===== src/rtl/shift_add_mult_ctrl_if.sv =====
// shift_add_mult_ctrl_if: start/done handshake and operand/product bus for the shift-add multiplier
interface shift_add_mult_ctrl_if #(parameter int WIDTH = 4);
  logic                 start;
  logic [WIDTH-1:0]     a;
  logic [WIDTH-1:0]     b;
  logic                 busy;
  logic                 done;
  logic [2*WIDTH-1:0]   product;
  modport master (output start, a, b, input busy, done, product);
  modport slave  (input start, a, b, output busy, done, product);
endinterface


===== src/rtl/shift_add_mult_ctrl.sv =====
// shift_add_mult_ctrl: sequential unsigned WIDTH x WIDTH shift-and-add multiplier with start/done handshake
// Optional EARLY_TERM_EN: finish as soon as the remaining multiplier bits are all zero.
module shift_add_mult_ctrl #(
  parameter int WIDTH = 4
) (
  input logic              clk,
  input logic              rst_n,
  shift_add_mult_ctrl_if.slave bus
);
  localparam int CW = $clog2(WIDTH) + 1;
  typedef enum logic [1:0] {IDLE, BUSY, DONE} state_t;
  state_t             state_q;
  logic [WIDTH-1:0]   m_q, a_q, q_q, add_b, sum, a_d, q_d;
  logic [WIDTH:0]     cy;
  logic [CW-1:0]      cnt_q;
  logic               busy_q, done_q, fin;
  logic [2*WIDTH-1:0] prod_q, prod_d;
  // one ripple-carry adder reused every iteration; carry-out lands in the shifted-in MSB of A
  assign add_b = q_q[0] ? m_q : '0;
  assign cy[0] = 1'b0;
  for (genvar i = 0; i < WIDTH; i++) begin : g_fa
    assign sum[i]  = a_q[i] ^ add_b[i] ^ cy[i];
    assign cy[i+1] = (a_q[i] & add_b[i]) | (cy[i] & (a_q[i] ^ add_b[i]));
  end
  assign a_d = {cy[WIDTH], sum[WIDTH-1:1]};
  assign q_d = {sum[0], q_q[WIDTH-1:1]};
`ifdef EARLY_TERM_EN
  logic [CW-1:0]    rem;
  logic [WIDTH-1:0] rem_mask;
  // low rem bits of Q are still unprocessed multiplier bits; when zero the rest is pure shifting
  assign rem      = CW'(WIDTH - 1) - cnt_q;
  assign rem_mask = ~({WIDTH{1'b1}} << rem);
  assign fin      = ~|(q_d & rem_mask);
  assign prod_d   = {a_d, q_d} >> rem;
`else
  assign fin    = (cnt_q == CW'(WIDTH - 1));
  assign prod_d = {a_d, q_d};
`endif
  always_ff @(posedge clk or negedge rst_n) begin
    if (!rst_n) begin
      state_q <= IDLE;
      m_q     <= '0;
      a_q     <= '0;
      q_q     <= '0;
      cnt_q   <= '0;
      busy_q  <= 1'b0;
      done_q  <= 1'b0;
      prod_q  <= '0;
    end else begin
      case (state_q)
        IDLE, DONE: begin
          done_q  <= 1'b0;
          busy_q  <= bus.start;
          state_q <= bus.start ? BUSY : IDLE;
          if (bus.start) begin
            m_q   <= bus.a;
            q_q   <= bus.b;
            a_q   <= '0;
            cnt_q <= '0;
          end
        end
        BUSY: begin
          a_q   <= a_d;
          q_q   <= q_d;
          cnt_q <= cnt_q + 1'b1;
          if (fin) begin
            prod_q  <= prod_d;
            done_q  <= 1'b1;
            state_q <= DONE;
          end
        end
        default: state_q <= IDLE;
      endcase
    end
  end
  assign bus.busy    = busy_q;
  assign bus.done    = done_q;
  assign bus.product = prod_q;
endmodule


===== src/flat_wrapper.sv =====
// flat-port wrapper written by rule: the top's interface ports become plain ports
module shift_add_mult_ctrl_flat 
#(
  parameter int WIDTH = 4
)
  (clk, rst_n, bus_start, bus_a, bus_b, bus_busy, bus_done, bus_product);
  shift_add_mult_ctrl_if #(.WIDTH(WIDTH)) bus_i ();
  input logic clk;
  input logic rst_n;
  input wire logic [$bits(bus_i.start)-1:0] bus_start;
  input wire logic [$bits(bus_i.a)-1:0] bus_a;
  input wire logic [$bits(bus_i.b)-1:0] bus_b;
  output wire logic [$bits(bus_i.busy)-1:0] bus_busy;
  output wire logic [$bits(bus_i.done)-1:0] bus_done;
  output wire logic [$bits(bus_i.product)-1:0] bus_product;
  assign bus_i.start = bus_start;
  assign bus_i.a = bus_a;
  assign bus_i.b = bus_b;
  assign bus_busy = bus_i.busy;
  assign bus_done = bus_i.done;
  assign bus_product = bus_i.product;
  shift_add_mult_ctrl #(.WIDTH(WIDTH)) u_core (.clk(clk), .rst_n(rst_n), .bus(bus_i));
endmodule

===== config.mk =====
export PLATFORM = asap7
export DESIGN_NAME = shift_add_mult_ctrl_flat
export DESIGN_NICKNAME = d
export VERILOG_FILES = /design/src/rtl/shift_add_mult_ctrl_if.sv /design/src/rtl/shift_add_mult_ctrl.sv /design/src/flat_wrapper.sv
export SDC_FILE = /design/constraint.sdc
export NUM_CORES = 1
export LEC_CHECK = 0
export CORE_ASPECT_RATIO = 2
export CORE_MARGIN = 2.5
export CORE_UTILIZATION = 50
export CORNER = WC
export DETAILED_ROUTE_END_ITERATION = 8
export DONT_BUFFER_PORTS = 1
export GPL_TIMING_DRIVEN = 0
export PLACE_DENSITY = 0.73
export RECOVER_POWER = 50
export SYNTH_ARGS = -nofsm -noshare
export SYNTH_HDL_FRONTEND = slang
export SYNTH_SLANG_ARGS = --single-unit
export TNS_END_PERCENT = 20

===== constraint.sdc =====
# times in ps, capacitances in fF
create_clock -name clk -period 590 [get_ports clk]
set_input_delay 118 -clock clk [delete_from_list [all_inputs] [get_ports clk]]
set_output_delay 118 -clock clk [all_outputs]
set_load 1 [all_outputs]

=== Yosys cells after proc, flatten, opt, wreduce, memory -nomap -nowiden ===
Index checks and enable logic that the tools add are counted.
Widths: inputs -> output; s select.

* Bits in registers: 27
* Input port bits: 11
* Output and inout bits: 10
* Logic and storage cells: 50

* $add $sub $neg: 1
* Equality and inequality tests: 5
* Mux-type cells: 12
* Bitwise gates (word level): 17
* Reductions and logical operators: 7

{| class="wikitable"
|+ Operators by type and width
! operator !! count
|-
| $pmux 4 s2 || 2
|-
| $mux 4 || 3
|-
| $reduce_and 2->1 || 4
|-
| $and 1x1->1 || 7
|-
| $xor 1x1->1 || 7
|-
| $pmux 3 s2 || 1
|-
| $pmux 2 s2 || 1
|-
| $add 3x1->3 const B || 1
|-
| $eq 3x2->1 const B || 1
|-
| $mux 3 || 1
|-
| $or 1x1->1 || 3
|-
| $eq 2x1->1 const B || 1
|-
| $eq 2x2->1 const B || 1
|-
| $logic_not 2->1 || 1
|-
| $mux 1 || 2
|-
| $mux 2 || 1
|-
| $ne 2x1->1 const B || 1
|-
| $ne 2x2->1 const B || 1
|-
| $pmux 1 s2 || 1
|-
| $reduce_bool 2->1 || 1
|-
| $reduce_or 2->1 || 1
|}

=== Depth between registers and ports, before layout ===
Gate-level depths: netlist (run 1).

* Depth in word-level cells: 9
* Gate-level depth with buffers: 8

=== Worst setup path after synthesis (run 1) ===
OpenSTA, ideal clock, no wires.

* Path type: register -> register
* Start: register u_core.q_q[0]
* End: register u_core.a_q[2]
* Arrival time: 452.4 ps
* Data required time: 578.8 ps
* Slack: 126.5 ps
* Cell stages (with the launch flop): 9
* Cells stage by stage: DFFASRHQNx1 OR3x1 INVx1 FAx1 INVx1 FAx1 FAx1 AO32x1 BUFx2

* Longest elaborated chain between the ends: 8
* Elaborated cells on any way between the ends: 13
* Those cells by class: 2 x mux; 11 x bitwise

{| class="wikitable"
|+ Ends and longest elaborated chain
! what !! RTL line !! source
|-
| from (decl) || shift_add_mult_ctrl.sv:13 || <nowiki>logic [WIDTH-1:0] m_q, a_q, q_q, add_b, sum, a_d, q_d;</nowiki>
|-
| from (signal assigned) || shift_add_mult_ctrl.sv:57 || <nowiki>q_q <= bus.b;</nowiki>
|-
| from (signal assigned) || shift_add_mult_ctrl.sv:64 || <nowiki>q_q <= q_d;</nowiki>
|-
| $mux 4 (*) || shift_add_mult_ctrl.sv:19 || <nowiki>assign add_b = q_q[0] ? m_q : '0;</nowiki>
|-
| $and 1x1->1 or $xor 1x1->1 (tied branches) || shift_add_mult_ctrl.sv:23 || <nowiki>assign cy[i+1] = (a_q[i] & add_b[i]) | (cy[i] & (a_q[i] ^ add_b[i]));</nowiki>
|-
| $and 1x1->1 || shift_add_mult_ctrl.sv:23 ||
|-
| $or 1x1->1 || shift_add_mult_ctrl.sv:23 ||
|-
| $and 1x1->1 || shift_add_mult_ctrl.sv:23 ||
|-
| $or 1x1->1 || shift_add_mult_ctrl.sv:23 ||
|-
| $xor 1x1->1 (*) || shift_add_mult_ctrl.sv:22 || <nowiki>assign sum[i] = a_q[i] ^ add_b[i] ^ cy[i];</nowiki>
|-
| net u_core.a_d[2] || shift_add_mult_ctrl.sv:13 ||
|-
| $pmux 4 s2 (*) || shift_add_mult_ctrl.sv:50 || <nowiki>case (state_q)</nowiki>
|-
| to (signal assigned) || shift_add_mult_ctrl.sv:43 || <nowiki>a_q <= '0;</nowiki>
|-
| to (signal assigned) || shift_add_mult_ctrl.sv:58 || <nowiki>a_q <= '0;</nowiki>
|-
| to (signal assigned) || shift_add_mult_ctrl.sv:63 || <nowiki>a_q <= a_d;</nowiki>
|-
| to (decl) || shift_add_mult_ctrl.sv:13 ||
|}

The timed path passes the listed nets; every way through them passes the cells marked *.
A chain may end at the register's enable or synchronous reset.

=== Final worst setup path (run 1) ===
Ends and elaborated chain as after synthesis.

==> PnR_summary.wiki, run 1 <==
{| class="wikitable"
! Metric !! Value
|-
| Wire length per cell after detailed routing || 1.54 um
|-
| Filler cells || 196
|-
| Count of instances resized after the clock tree is built || 0
|-
| Final worst setup slack || 81.0 ps
|-
| TritonCTS clock tree || built
|-
| Clock-pin slew of the registers on the worst-case setup and hold paths || 67 ps
|-
| Cell chain of the critical path || OR3x1, INVx1, FAx1, INVx1, FAx1, FAx1, AO32x1, BUFx2
|-
| Instance area at placement || 21.3 sq um
|-
| Top cells by area in the synthesized netlist || DFFASRHQNx1, AO21x1, INVx1
|-
| Largest net degree at the start of global routing || 28
|-
| Total non-filler cell area in the finished layout || 21.7 sq um
|-
| Htree depth || 1
|-
| Most numerous cell types in the synthesized netlist || DFFASRHQNx1, INVx1, AO21x1, AO32x1, NOR2x1
|-
| Critical path's top delay family || adder cells
|-
| Arrival time of the worst setup path || 565 ps
|-
| Combined buffer and inverter count along the critical path || 3
|-
| Post-synth top area share || 55.7%
|-
| Critical Path RT || 646 ps
|-
| Status || finished clean
|-
| Launching element type of the critical path || flip-flop
|-
| Insertion delay to the later sink of the worst-skew pair || 74 ps
|-
| Share of post-route cells with drive strength above 1 || 17.7%
|-
| Routability congestion estimate from global placement || 0.514
|-
| Overall die height || 13.6 um
|-
| Total core area || 35.3 sq um
|-
| Sum of negative setup slack || 0 ps
|-
| Number of standard cells in the final layout excluding fillers || 220
|-
| Post-synthesis cell type count || 19
|-
| DP Wirelength || 272 um
|-
| Count of nets after finishing || 173
|-
| Detail-routed via count per cell || 5.26
|-
| Leftover overflow at the end of global routing || 0
|-
| Part of the Yosys area used for sequential elements || 55.7%
|-
| Horiz. Die Dim || 9.29 um
|-
| Total instance count after detailed placement || 215
|-
| Standby leakage power || 165 nW
|-
| Slew Limit Fails || 0
|-
| Total vias in the final route || 1157
|-
| Power consumption || 0.179 mW
|-
| Unrepaired setup endpoints after global routing || false
|-
| YS warnings || 1
|-
| Pwr Density || 8270 nW/um^2
|-
| 1st-iter DRT viols || 18
|-
| Number of global-route vias before repair || 1090
|-
| CTS root buffer || BUFx2
|-
| Clk buf depth || 2
|-
| Number of buffer cells added on primary ports || 0
|-
| Post-synthesis instance total || 127
|-
| Minimum setup slack after placement || 84.2 ps
|-
| Actual slew at the worst max-slew pin || 175 ps
|-
| Number of placement rows || 31
|-
| Area added between synthesis and finish || 17.8%
|-
| Clock tree sinks || 27
|-
| Post-DRT Antenna Nets || 0
|-
| Synth Cell Area || 18.4 sq um
|-
| Count of hold-fix buffers inserted at cts || 1
|-
| Area used by multi-input combinational logic || 6.07 sq um
|-
| Cell seen most often among critical-path stages || FAx1
|-
| CTS buffer count || 3
|-
| Final worst clock skew || 8.83 ps
|-
| Relative slew margins || 45.4%
|-
| Starting Density || 52.2%
|-
| CP endpoint kind || flip-flop
|-
| Top cell type by total area after synthesis || DFFASRHQNx1
|-
| Endpoints failing hold || 0
|-
| Crit Path Category || reg -> reg
|-
| Number of maximum-capacitance violations || 0
|-
| Worst min path class || in -> reg
|-
| I/O pin cnt || 21
|-
| Register area || 10.2 sq um
|-
| First-pass GRT wire length || 542 um
|-
| Period utilisation layout || 86.3%
|-
| Final Hold Slack || 34.8 ps
|-
| Setup bufs post-CTS || 0
|-
| Detailed-router iteration count before antenna repair || 2
|-
| Delay of the slowest critical-path stage || 139 ps
|-
| Register bit total from synthesis || 27
|-
| Slowest cell on the critical path || DFFASRHQNx1
|-
| Final core area utilization || 61.5%
|-
| Flip-flop cell with the highest count after synthesis || DFFASRHQNx1
|-
| Die footprint || 126 sq um
|-
| Peak VDD IR || 2.29 mV
|-
| Number of DRC violations after detailed routing || 0
|-
| Post-synthesis area per instance || 0.145 sq um
|-
| Final critical path time including I/O delays and setup || 509 ps
|-
| Antenna diode count || 0
|-
| Maximum fanout count along the critical path || 6
|-
| Overall routing resource usage || 3.32%
|-
| Fmax || 1.96 GHz
|-
| Setup violation total in the final timing report || 0
|-
| Final wirelength || 338 um
|-
| Synth async-reset ratio || 100%
|}
==> registers in the layout, indices dropped and copies added (netlist names) <==
register,flops
u_core.bus.product,8
u_core.a_q,4
u_core.m_q,4
u_core.q_q,4
u_core.cnt_q,3
u_core.state_q,2
u_core.bus.busy,1
u_core.bus.done,1
==> area by class of cell <==
cell class | instances | share of cell area [%]
flip-flops and latches | 27 | 47.2
multi-input cells | 61 | 28.0
well taps | 62 | 8.34
inverters | 29 | 5.92
tie cells | 27 | 5.45
plain buffers | 9 | 3.36
clock buffers | 4 | 1.35
repair buffers | 1 | 0.336
==> report_power, final <==
part | leakage, nW | internal [mW] | switching [mW]
Sequential | 61.0 | 0.0655 | 0.0124
Combinational | 100 | 0.0425 | 0.0415
Clock | 3.77 | 0.00540 | 0.0117
Total | 165 | 0.113 | 0.0657
==> kinds of logic after synthesis <==
group,share of synthesized area [%]
buffers and inverters,11.1
AO/OA/AOI/OAI,17.6
flip-flops,55.7
other,0.238
adder cells (fa/ha/maj),3.33
AND/OR/NAND/NOR,12.1
==> cell usage in the layout, fill, tap and decap left out <==
cell type | synthesis | final
AND2x2 | 5 | 5
AND3x1 | 2 | 2
AO21x1 | 18 | 18
AO32x1 | 8 | 8
AOI21x1 | 1 | 1
BUFx2 | 7 | 13
BUFx6f | 1 | 1
DFFASRHQNx1 | 27 | 27
FAx1 | 3 | 3
INVx1 | 27 | 28
INVx2 | 2 | 1
NAND2x1 | 6 | 6
NOR2x1 | 8 | 8
OA21x2 | 6 | 6
OR2x2 | 2 | 2
OR3x1 | 1 | 1
OR5x1 | 1 | 1
TIEHIx1 | 1 | 27
==> final timing paths <==
check                      cells after the start  slack (ps)                           endpoint                              start
max                                            8          81          u_core.a_q[2]$_DFFE_PN0P_          u_core.q_q[0]$_DFFE_PN0P_
min                                            1          35          u_core.m_q[3]$_DFFE_PN0P_                           bus_a[3]
max reg2reg                                    8          81          u_core.a_q[2]$_DFFE_PN0P_          u_core.q_q[0]$_DFFE_PN0P_
min reg2reg                                    2         100  u_core.bus.product[4]$_DFFE_PN0P_  u_core.bus.product[4]$_DFFE_PN0P_
max in group asynchronous                      1         485          u_core.q_q[0]$_DFFE_PN0P_                              rst_n
min in group asynchronous                      1          62          u_core.a_q[0]$_DFFE_PN0P_                              rst_n
==> metal layers <==
metal  GRT usage, %  routed length (um)  up-vias
M1                -                   -      425
M2             6.60                 119      663
M3             6.71                 171       57
M4             1.56                  31       12
M5             1.29                  15        0
M6                0                   0        0
M7                0                   0        -
No activity file was read; power rests on OpenSTA's default activity.
==> inputs of run 2 (changes only) <==
Clock period 590 ps to 640 ps, I/O delays scaled along.
==> PnR_summary.wiki, run 2 (same netlist as run 1, synthesis figures left out) <==
{| class="wikitable"
! Metric !! Value
|-
| Setup bufs post-CTS || 0 (unchanged)
|-
| Max reg flops || 8 (unchanged)
|-
| Period utilisation layout || 79.6% (-6.7 points)
|-
| Status || finished clean
|-
| Starting Density || 52.2% (unchanged)
|-
| Share of post-route cells with drive strength above 1 || 17.2% (-0.52 points)
|-
| Crit Path Category || reg -> reg
|-
| Standby leakage power || 164 nW (-0.57%)
|-
| Number of placement rows || 31 (unchanged)
|-
| Count of instances resized after the clock tree is built || 0 (unchanged)
|-
| Leftover overflow at the end of global routing || 0 (unchanged)
|-
| Unrepaired setup endpoints after global routing || false
|-
| Worst reg2reg startpoint || u_core.q_q[0]$_DFFE_PN0P_
|-
| Final wirelength || 337 um (-0.30%)
|-
| Total vias in the final route || 1152 (-0.43%)
|-
| Register area || 10.2 sq um (unchanged)
|-
| Overall routing resource usage || 3.32% (unchanged)
|-
| CP endpoint kind || flip-flop
|-
| Critical path origin || u_core.q_q[0]$_DFFE_PN0P_
|-
| Cell chain of the critical path || OR3x1, INVx1, FAx1, INVx1, FAx1, FAx1, AO32x1, BUFx2
|-
| Most frequent cells in the layout || INVx1, DFFASRHQNx1, TIEHIx1, AO21x1, BUFx2
|-
| Final critical path time including I/O delays and setup || 509 ps (+0.443 ps)
|-
| Most common library cell in the layout ignoring fill and taps || INVx1
|-
| Arrival time of the worst setup path || 565 ps (about the same)
|-
| Clock-pin slew of the registers on the worst-case setup and hold paths || 66 ps (about the same)
|-
| Final worst clock skew || 8.90 ps (+0.0677 ps)
|-
| Number of buffer cells added on primary ports || 0 (unchanged)
|-
| Clock tree sinks || 27 (unchanged)
|-
| Number of DRC violations after detailed routing || 0 (unchanged)
|-
| Antenna diode count || 0 (unchanged)
|-
| Cell seen most often among critical-path stages || FAx1
|-
| Detailed-router iteration count before antenna repair || 2 (unchanged)
|-
| Count of nets after finishing || 172 (-0.58%)
|-
| Overall die height || 13.6 um (unchanged)
|-
| Post-DRT Antenna Nets || 0 (unchanged)
|-
| Endpoints failing hold || 0 (unchanged)
|-
| Worst min path class || in -> async
|-
| Number of maximum-capacitance violations || 0 (unchanged)
|-
| Actual slew at the worst max-slew pin || 95.9 ps (-78.8 ps)
|-
| Horiz. Die Dim || 9.29 um (unchanged)
|-
| Wire length per cell after detailed routing || 1.54 um (+0.16%)
|-
| Peak VDD IR || 2.11 mV (-7.9%)
|-
| I/O pin cnt || 21 (unchanged)
|-
| First-pass GRT wire length || 540 um (-0.37%)
|-
| Pwr Density || 7610 nW/um^2 (-8.0%)
|-
| Htree depth || 1 (unchanged)
|-
| Clk buf depth || 2 (unchanged)
|-
| Slowest cell on the critical path || DFFASRHQNx1
|-
| CTS root buffer || BUFx2
|-
| Filler cells || 198 (+1.0%)
|-
| Slew Limit Fails || 0 (unchanged)
|-
| Relative slew margins || 70.0% (+25 points)
|-
| Insertion delay to the later sink of the worst-skew pair || 74 ps (about the same)
|-
| Die footprint || 126 sq um (unchanged)
|-
| 1st-iter DRT viols || 12 (-6)
|-
| Final core area utilization || 61.2% (-0.21 points)
|-
| Critical Path RT || 696 ps (+50 ps)
|-
| Area added between synthesis and finish || 17.4%
|-
| Launching element type of the critical path || flip-flop
|-
| Maximum fanout count along the critical path || 6 (unchanged)
|-
| Fmax || 1.96 GHz (about the same)
|-
| Delay of the slowest critical-path stage || 139 ps (about the same)
|-
| Sum of negative setup slack || 0 ps (unchanged)
|-
| Setup violation total in the final timing report || 0 (unchanged)
|-
| Count of hold-fix buffers inserted at cts || 0 (-1)
|-
| CTS buffer count || 3 (unchanged)
|-
| Area used by multi-input combinational logic || 6.07 sq um (unchanged)
|-
| Detail-routed via count per cell || 5.26 (about the same)
|-
| Routability congestion estimate from global placement || 0.514 (unchanged)
|-
| Number of global-route vias before repair || 1085 (-0.46%)
|-
| Total core area || 35.3 sq um (unchanged)
|-
| TritonCTS clock tree || built
|-
| Largest net degree at the start of global routing || 28 (unchanged)
|-
| DP Wirelength || 272 um (unchanged)
|}
[run 2: cell count changes in the layout (fill, tap and decap cells not counted)]
cell | previous run | this run
BUFx2 | 13 | 12
[run 2: power by group]
| part | internal [mW] | switching [mW] | leakage (nW) |
|---|---|---|---|
| registers | 0.0604 | 0.0115 | 61.0 |
| logic | 0.0391 | 0.0375 | 99.5 |
| clock network | 0.00498 | 0.0108 | 3.77 |
| total | 0.104 | 0.0598 | 164 |
[run 2: metrics by stage]
stage                     power (mW)  area, sq um  hold WS [ps]  setup slack [ps]  instances
after detailed placement       0.151         21.3           101               134        215
after CTS                      0.166         21.6          6.84               131        219
after global placement         0.149         21.3           101               144        215
after floorplan                0.141         19.5          99.8               176        153
final                          0.164         21.6          8.24               131        219
after global routing           0.172         21.6         0.628               118        219
[run 2: worst paths after layout]
| kind | to | slack [ps] | cells past startpoint |
|---|---|---|---|
| setup / recovery | u_core.a_q[2]$_DFFE_PN0P_ | 131 | 8 |
| hold / removal | u_core.a_q[1]$_DFFE_PN0P_ | 8 | 0 |
| max in group asynchronous | u_core.q_q[0]$_DFFE_PN0P_ | 609 | 0 |
| min in group clk | u_core.m_q[3]$_DFFE_PN0P_ | 45 | 1 |
| hold reg to reg | u_core.bus.product[4]$_DFFE_PN0P_ | 100 | 2 |
| setup reg to reg | u_core.a_q[2]$_DFFE_PN0P_ | 131 | 8 |
[run 2: cell type report]
class                   instances  area share (%)
flip-flops and latches         27            47.4
multi-input cells              61            28.1
well taps                      62            8.37
inverters                      29            5.94
tie cells                      27            5.47
plain buffers                   9            3.38
clock buffers                   4            1.35
[run 2: critical path: cells and delay by family (launching register included)]
kind                       cells  cell delay (ps)
AOI/OAI and AO/OA              1               48
DFF                            1              139
adders and majority gates      3              167
buffers and inverters          3               84
and+or+nand+nor                1               56
[run 2: metal layers]
| layer | wire length [um] | track usage (%) | vias up |
|---|---|---|---|
| M5 | 15 | 1.29 | 0 |
| M2 | 117 | 6.52 | 662 |
| M1 | - | - | 423 |
| M7 | 0 | 0 | - |
| M3 | 171 | 6.71 | 57 |
| M6 | 0 | 0 | 0 |
| M4 | 33 | 1.66 | 10 |
==> inputs of run 3 (changes only) <==
Clock period 640 ps to 472 ps, I/O delays scaled along.
==> PnR_summary.wiki, run 3 (same netlist as run 1, synthesis figures left out) <==
{| class="wikitable"
! Metric !! Value
|-
| 1st-iter DRT viols || 10 (-2)
|-
| Sum of negative setup slack || 0 ps (unchanged)
|-
| Slack of the worst reg-to-reg path || 2 ps (-128 ps)
|-
| Period utilisation layout || 99.6% (+20 points)
|-
| Cell chain of the critical path || OR3x1, INVx2, FAx1, INVx1, FAx1, FAx1, BUFx2, AO21x1
|-
| Overall die height || 13.6 um (unchanged)
|-
| Worst hold stages || 1
|-
| CP endpoint kind || flip-flop
|-
| Crit Path Category || reg -> reg
|-
| Final worst setup slack || 2.11 ps (-128 ps)
|-
| CTS buffer count || 3 (unchanged)
|-
| DP Wirelength || 272 um (unchanged)
|-
| Wire length per cell after detailed routing || 1.53 um (-0.78%)
|-
| Critical Path RT || 522 ps (-174 ps)
|-
| TritonCTS clock tree || built
|-
| Number of global-route vias before repair || 1109 (+2.2%)
|-
| Max reg flops || 8 (unchanged)
|-
| Launching element type of the critical path || flip-flop
|-
| Worst Min Path Start || bus_a[3]
|-
| Final worst clock skew || 8.68 ps (-0.218 ps)
|-
| Area added between synthesis and finish || 20.0%
|-
| Standby leakage power || 173 nW (+5.2%)
|-
| Endpoints failing hold || 0 (unchanged)
|-
| Reg-to-reg critical path endpoint || u_core.bus.product[6]$_DFFE_PN0P_
|-
| Status || finished clean
|-
| Unrepaired setup endpoints after global routing || true
|-
| Final critical path time including I/O delays and setup || 470 ps (-39.5 ps)
|-
| CTS root buffer || BUFx2
|-
| Relative slew margins || 45.4% (-25 points)
|-
| Total core area || 35.3 sq um (unchanged)
|-
| M3 Usage GRT || 6.83% (+0.12 points)
|-
| Detail-routed via count per cell || 5.19 (-1.3%)
|-
| M2 layer usage reported by global route || 6.72% (+0.20 points)
|-
| Detailed-router iteration count before antenna repair || 2 (unchanged)
|-
| Number of buffer cells added on primary ports || 0 (unchanged)
|-
| Count of nets after finishing || 177 (+2.9%)
|-
| Minimum setup slack after placement || -33.8 ps (-168 ps)
|-
| Pwr Density || 10400 nW/um^2 (+37%)
|-
| Final wirelength || 342 um (+1.5%)
|-
| Clock-pin slew of the registers on the worst-case setup and hold paths || 67 ps (about the same)
|-
| Share of post-route cells with drive strength above 1 || 21.6% (+4.4 points)
|-
| Number of placement rows || 31 (unchanged)
|-
| Insertion delay to the later sink of the worst-skew pair || 74 ps (about the same)
|-
| Die footprint || 126 sq um (unchanged)
|-
| Grt M4 use || 1.56% (-0.096 points)
|-
| Most frequent cells in the layout || DFFASRHQNx1, TIEHIx1, INVx1, AO21x1, BUFx2
|-
| Setup violation total in the final timing report || 0 (unchanged)
|-
| Largest net degree at the start of global routing || 28 (unchanged)
|-
| Worst min path class || in -> reg
|-
| Layer carrying the most global-route usage || M3
|-
| Arrival time of the worst setup path || 520 ps (-45 ps)
|-
| Filler cells || 199 (+0.51%)
|-
| Cell seen most often among critical-path stages || FAx1
|-
| Htree depth || 1 (unchanged)
|-
| Starting Density || 52.2% (unchanged)
|-
| Leftover overflow at the end of global routing || 0 (unchanged)
|-
| Overall routing resource usage || 3.37% (+0.049 points)
|-
| Antenna diode count || 0 (unchanged)
|-
| Power consumption || 0.230 mW (+40%)
|-
| Peak VDD IR || 3.06 mV (+45%)
|-
| Final Hold Slack || 11.4 ps (+3.12 ps)
|-
| Routability congestion estimate from global placement || 0.514 (unchanged)
|-
| Number of maximum-capacitance violations || 0 (unchanged)
|-
| Actual slew at the worst max-slew pin || 175 ps (+78.9 ps)
|-
| Clock tree sinks || 27 (unchanged)
|-
| Maximum fanout count along the critical path || 3 (-3)
|-
| Worst reg2reg startpoint || u_core.q_q[0]$_DFFE_PN0P_
|-
| I/O pin cnt || 21 (unchanged)
|-
| Fmax || 2.13 GHz (+8.4%)
|-
| Worst-case reg-to-reg path depth || 8 (unchanged)
|-
| Number of DRC violations after detailed routing || 0 (unchanged)
|-
| Slowest cell on the critical path || DFFASRHQNx1
|-
| Critical path origin || u_core.q_q[0]$_DFFE_PN0P_
|-
| First-pass GRT wire length || 551 um (+2.0%)
|-
| Final core area utilization || 62.6% (+1.3 points)
|-
| Delay of the slowest critical-path stage || 120 ps (-19 ps)
|-
| Horiz. Die Dim || 9.29 um (unchanged)
|-
| Destination of the worst hold path || u_core.m_q[3]$_DFFE_PN0P_
|-
| Clk buf depth || 2 (unchanged)
|-
| Slew Limit Fails || 0 (unchanged)
|-
| Total vias in the final route || 1163 (+0.95%)
|-
| Post-DRT Antenna Nets || 0 (unchanged)
|}
run 3: cell types whose count changed in the layout (fill, tap and decap cells not counted):
cell,change
BUFx2,+4
BUFx3,+1
INVx1,-2
INVx2,+2
NOR2x1,-1
NOR2x2,+1
run 3: worst max path at each step:
stage	endpoint	slack, ps
2_1_floorplan	u_core.a_q[2]$_DFFE_PN0P_	8
3_3_place_gp	u_core.a_q[2]$_DFFE_PN0P_	-24
3_5_place_dp	u_core.a_q[2]$_DFFE_PN0P_	-34
4_1_cts	u_core.bus.product[6]$_DFFE_PN0P_	8
5_1_grt	u_core.bus.product[6]$_DFFE_PN0P_	-12
6_report	u_core.bus.product[6]$_DFFE_PN0P_	2
run 3: cell type report:
cell class / count / area [sq um] / area share, %
sequential: 27 / 10.2 / 46.4
inverter: 29 / 1.31 / 5.95
timing repair buffer: 5 / 0.379 / 1.72
clock buffer: 4 / 0.292 / 1.32
tie: 27 / 1.18 / 5.35
multi-input combinational: 61 / 6.12 / 27.8
tap: 62 / 1.81 / 8.20
buffer: 9 / 0.729 / 3.30
run 3: per-layer routing:
layer,up-vias,routed length [um]
M7,-,0
M6,0,0
M5,0,15
M4,10,34
M3,70,175
M2,650,117
M1,433,-
run 3: timing repair:
item                       CTS  global route
setup buffers                4             0
setup endpoints to repair    3             2
hold endpoints to repair    27             0
gates resized for setup      1             2
hold buffers                 1             0
pin swaps                    1             0
run 3: through the flow:
stage,std cells,cell area (sq um)
floorplan,153,19.5
global placement,215,21.3
detailed placement,215,21.3
CTS,224,22.0
global route,224,22.1
finish,224,22.1
run 3: critical path, delay by kind of cell (launching register included):
kind | cells | cell delay (ps)
AO/OA/AOI/OAI | 1 | 27
adder cells (fa/ha/maj) | 3 | 152
buffers and inverters | 3 | 93
flip-flops | 1 | 120
AND/OR/NAND/NOR | 1 | 56
run 3: power breakdown:
group	leakage [nW]	internal, mW	total [mW]	switching, mW
sequential	61.0	0.0819	0.0965	0.0145
clock	3.77	0.00675	0.0214	0.0147
combinational	108	0.0570	0.112	0.0551
total	173	0.146	0.230	0.0843
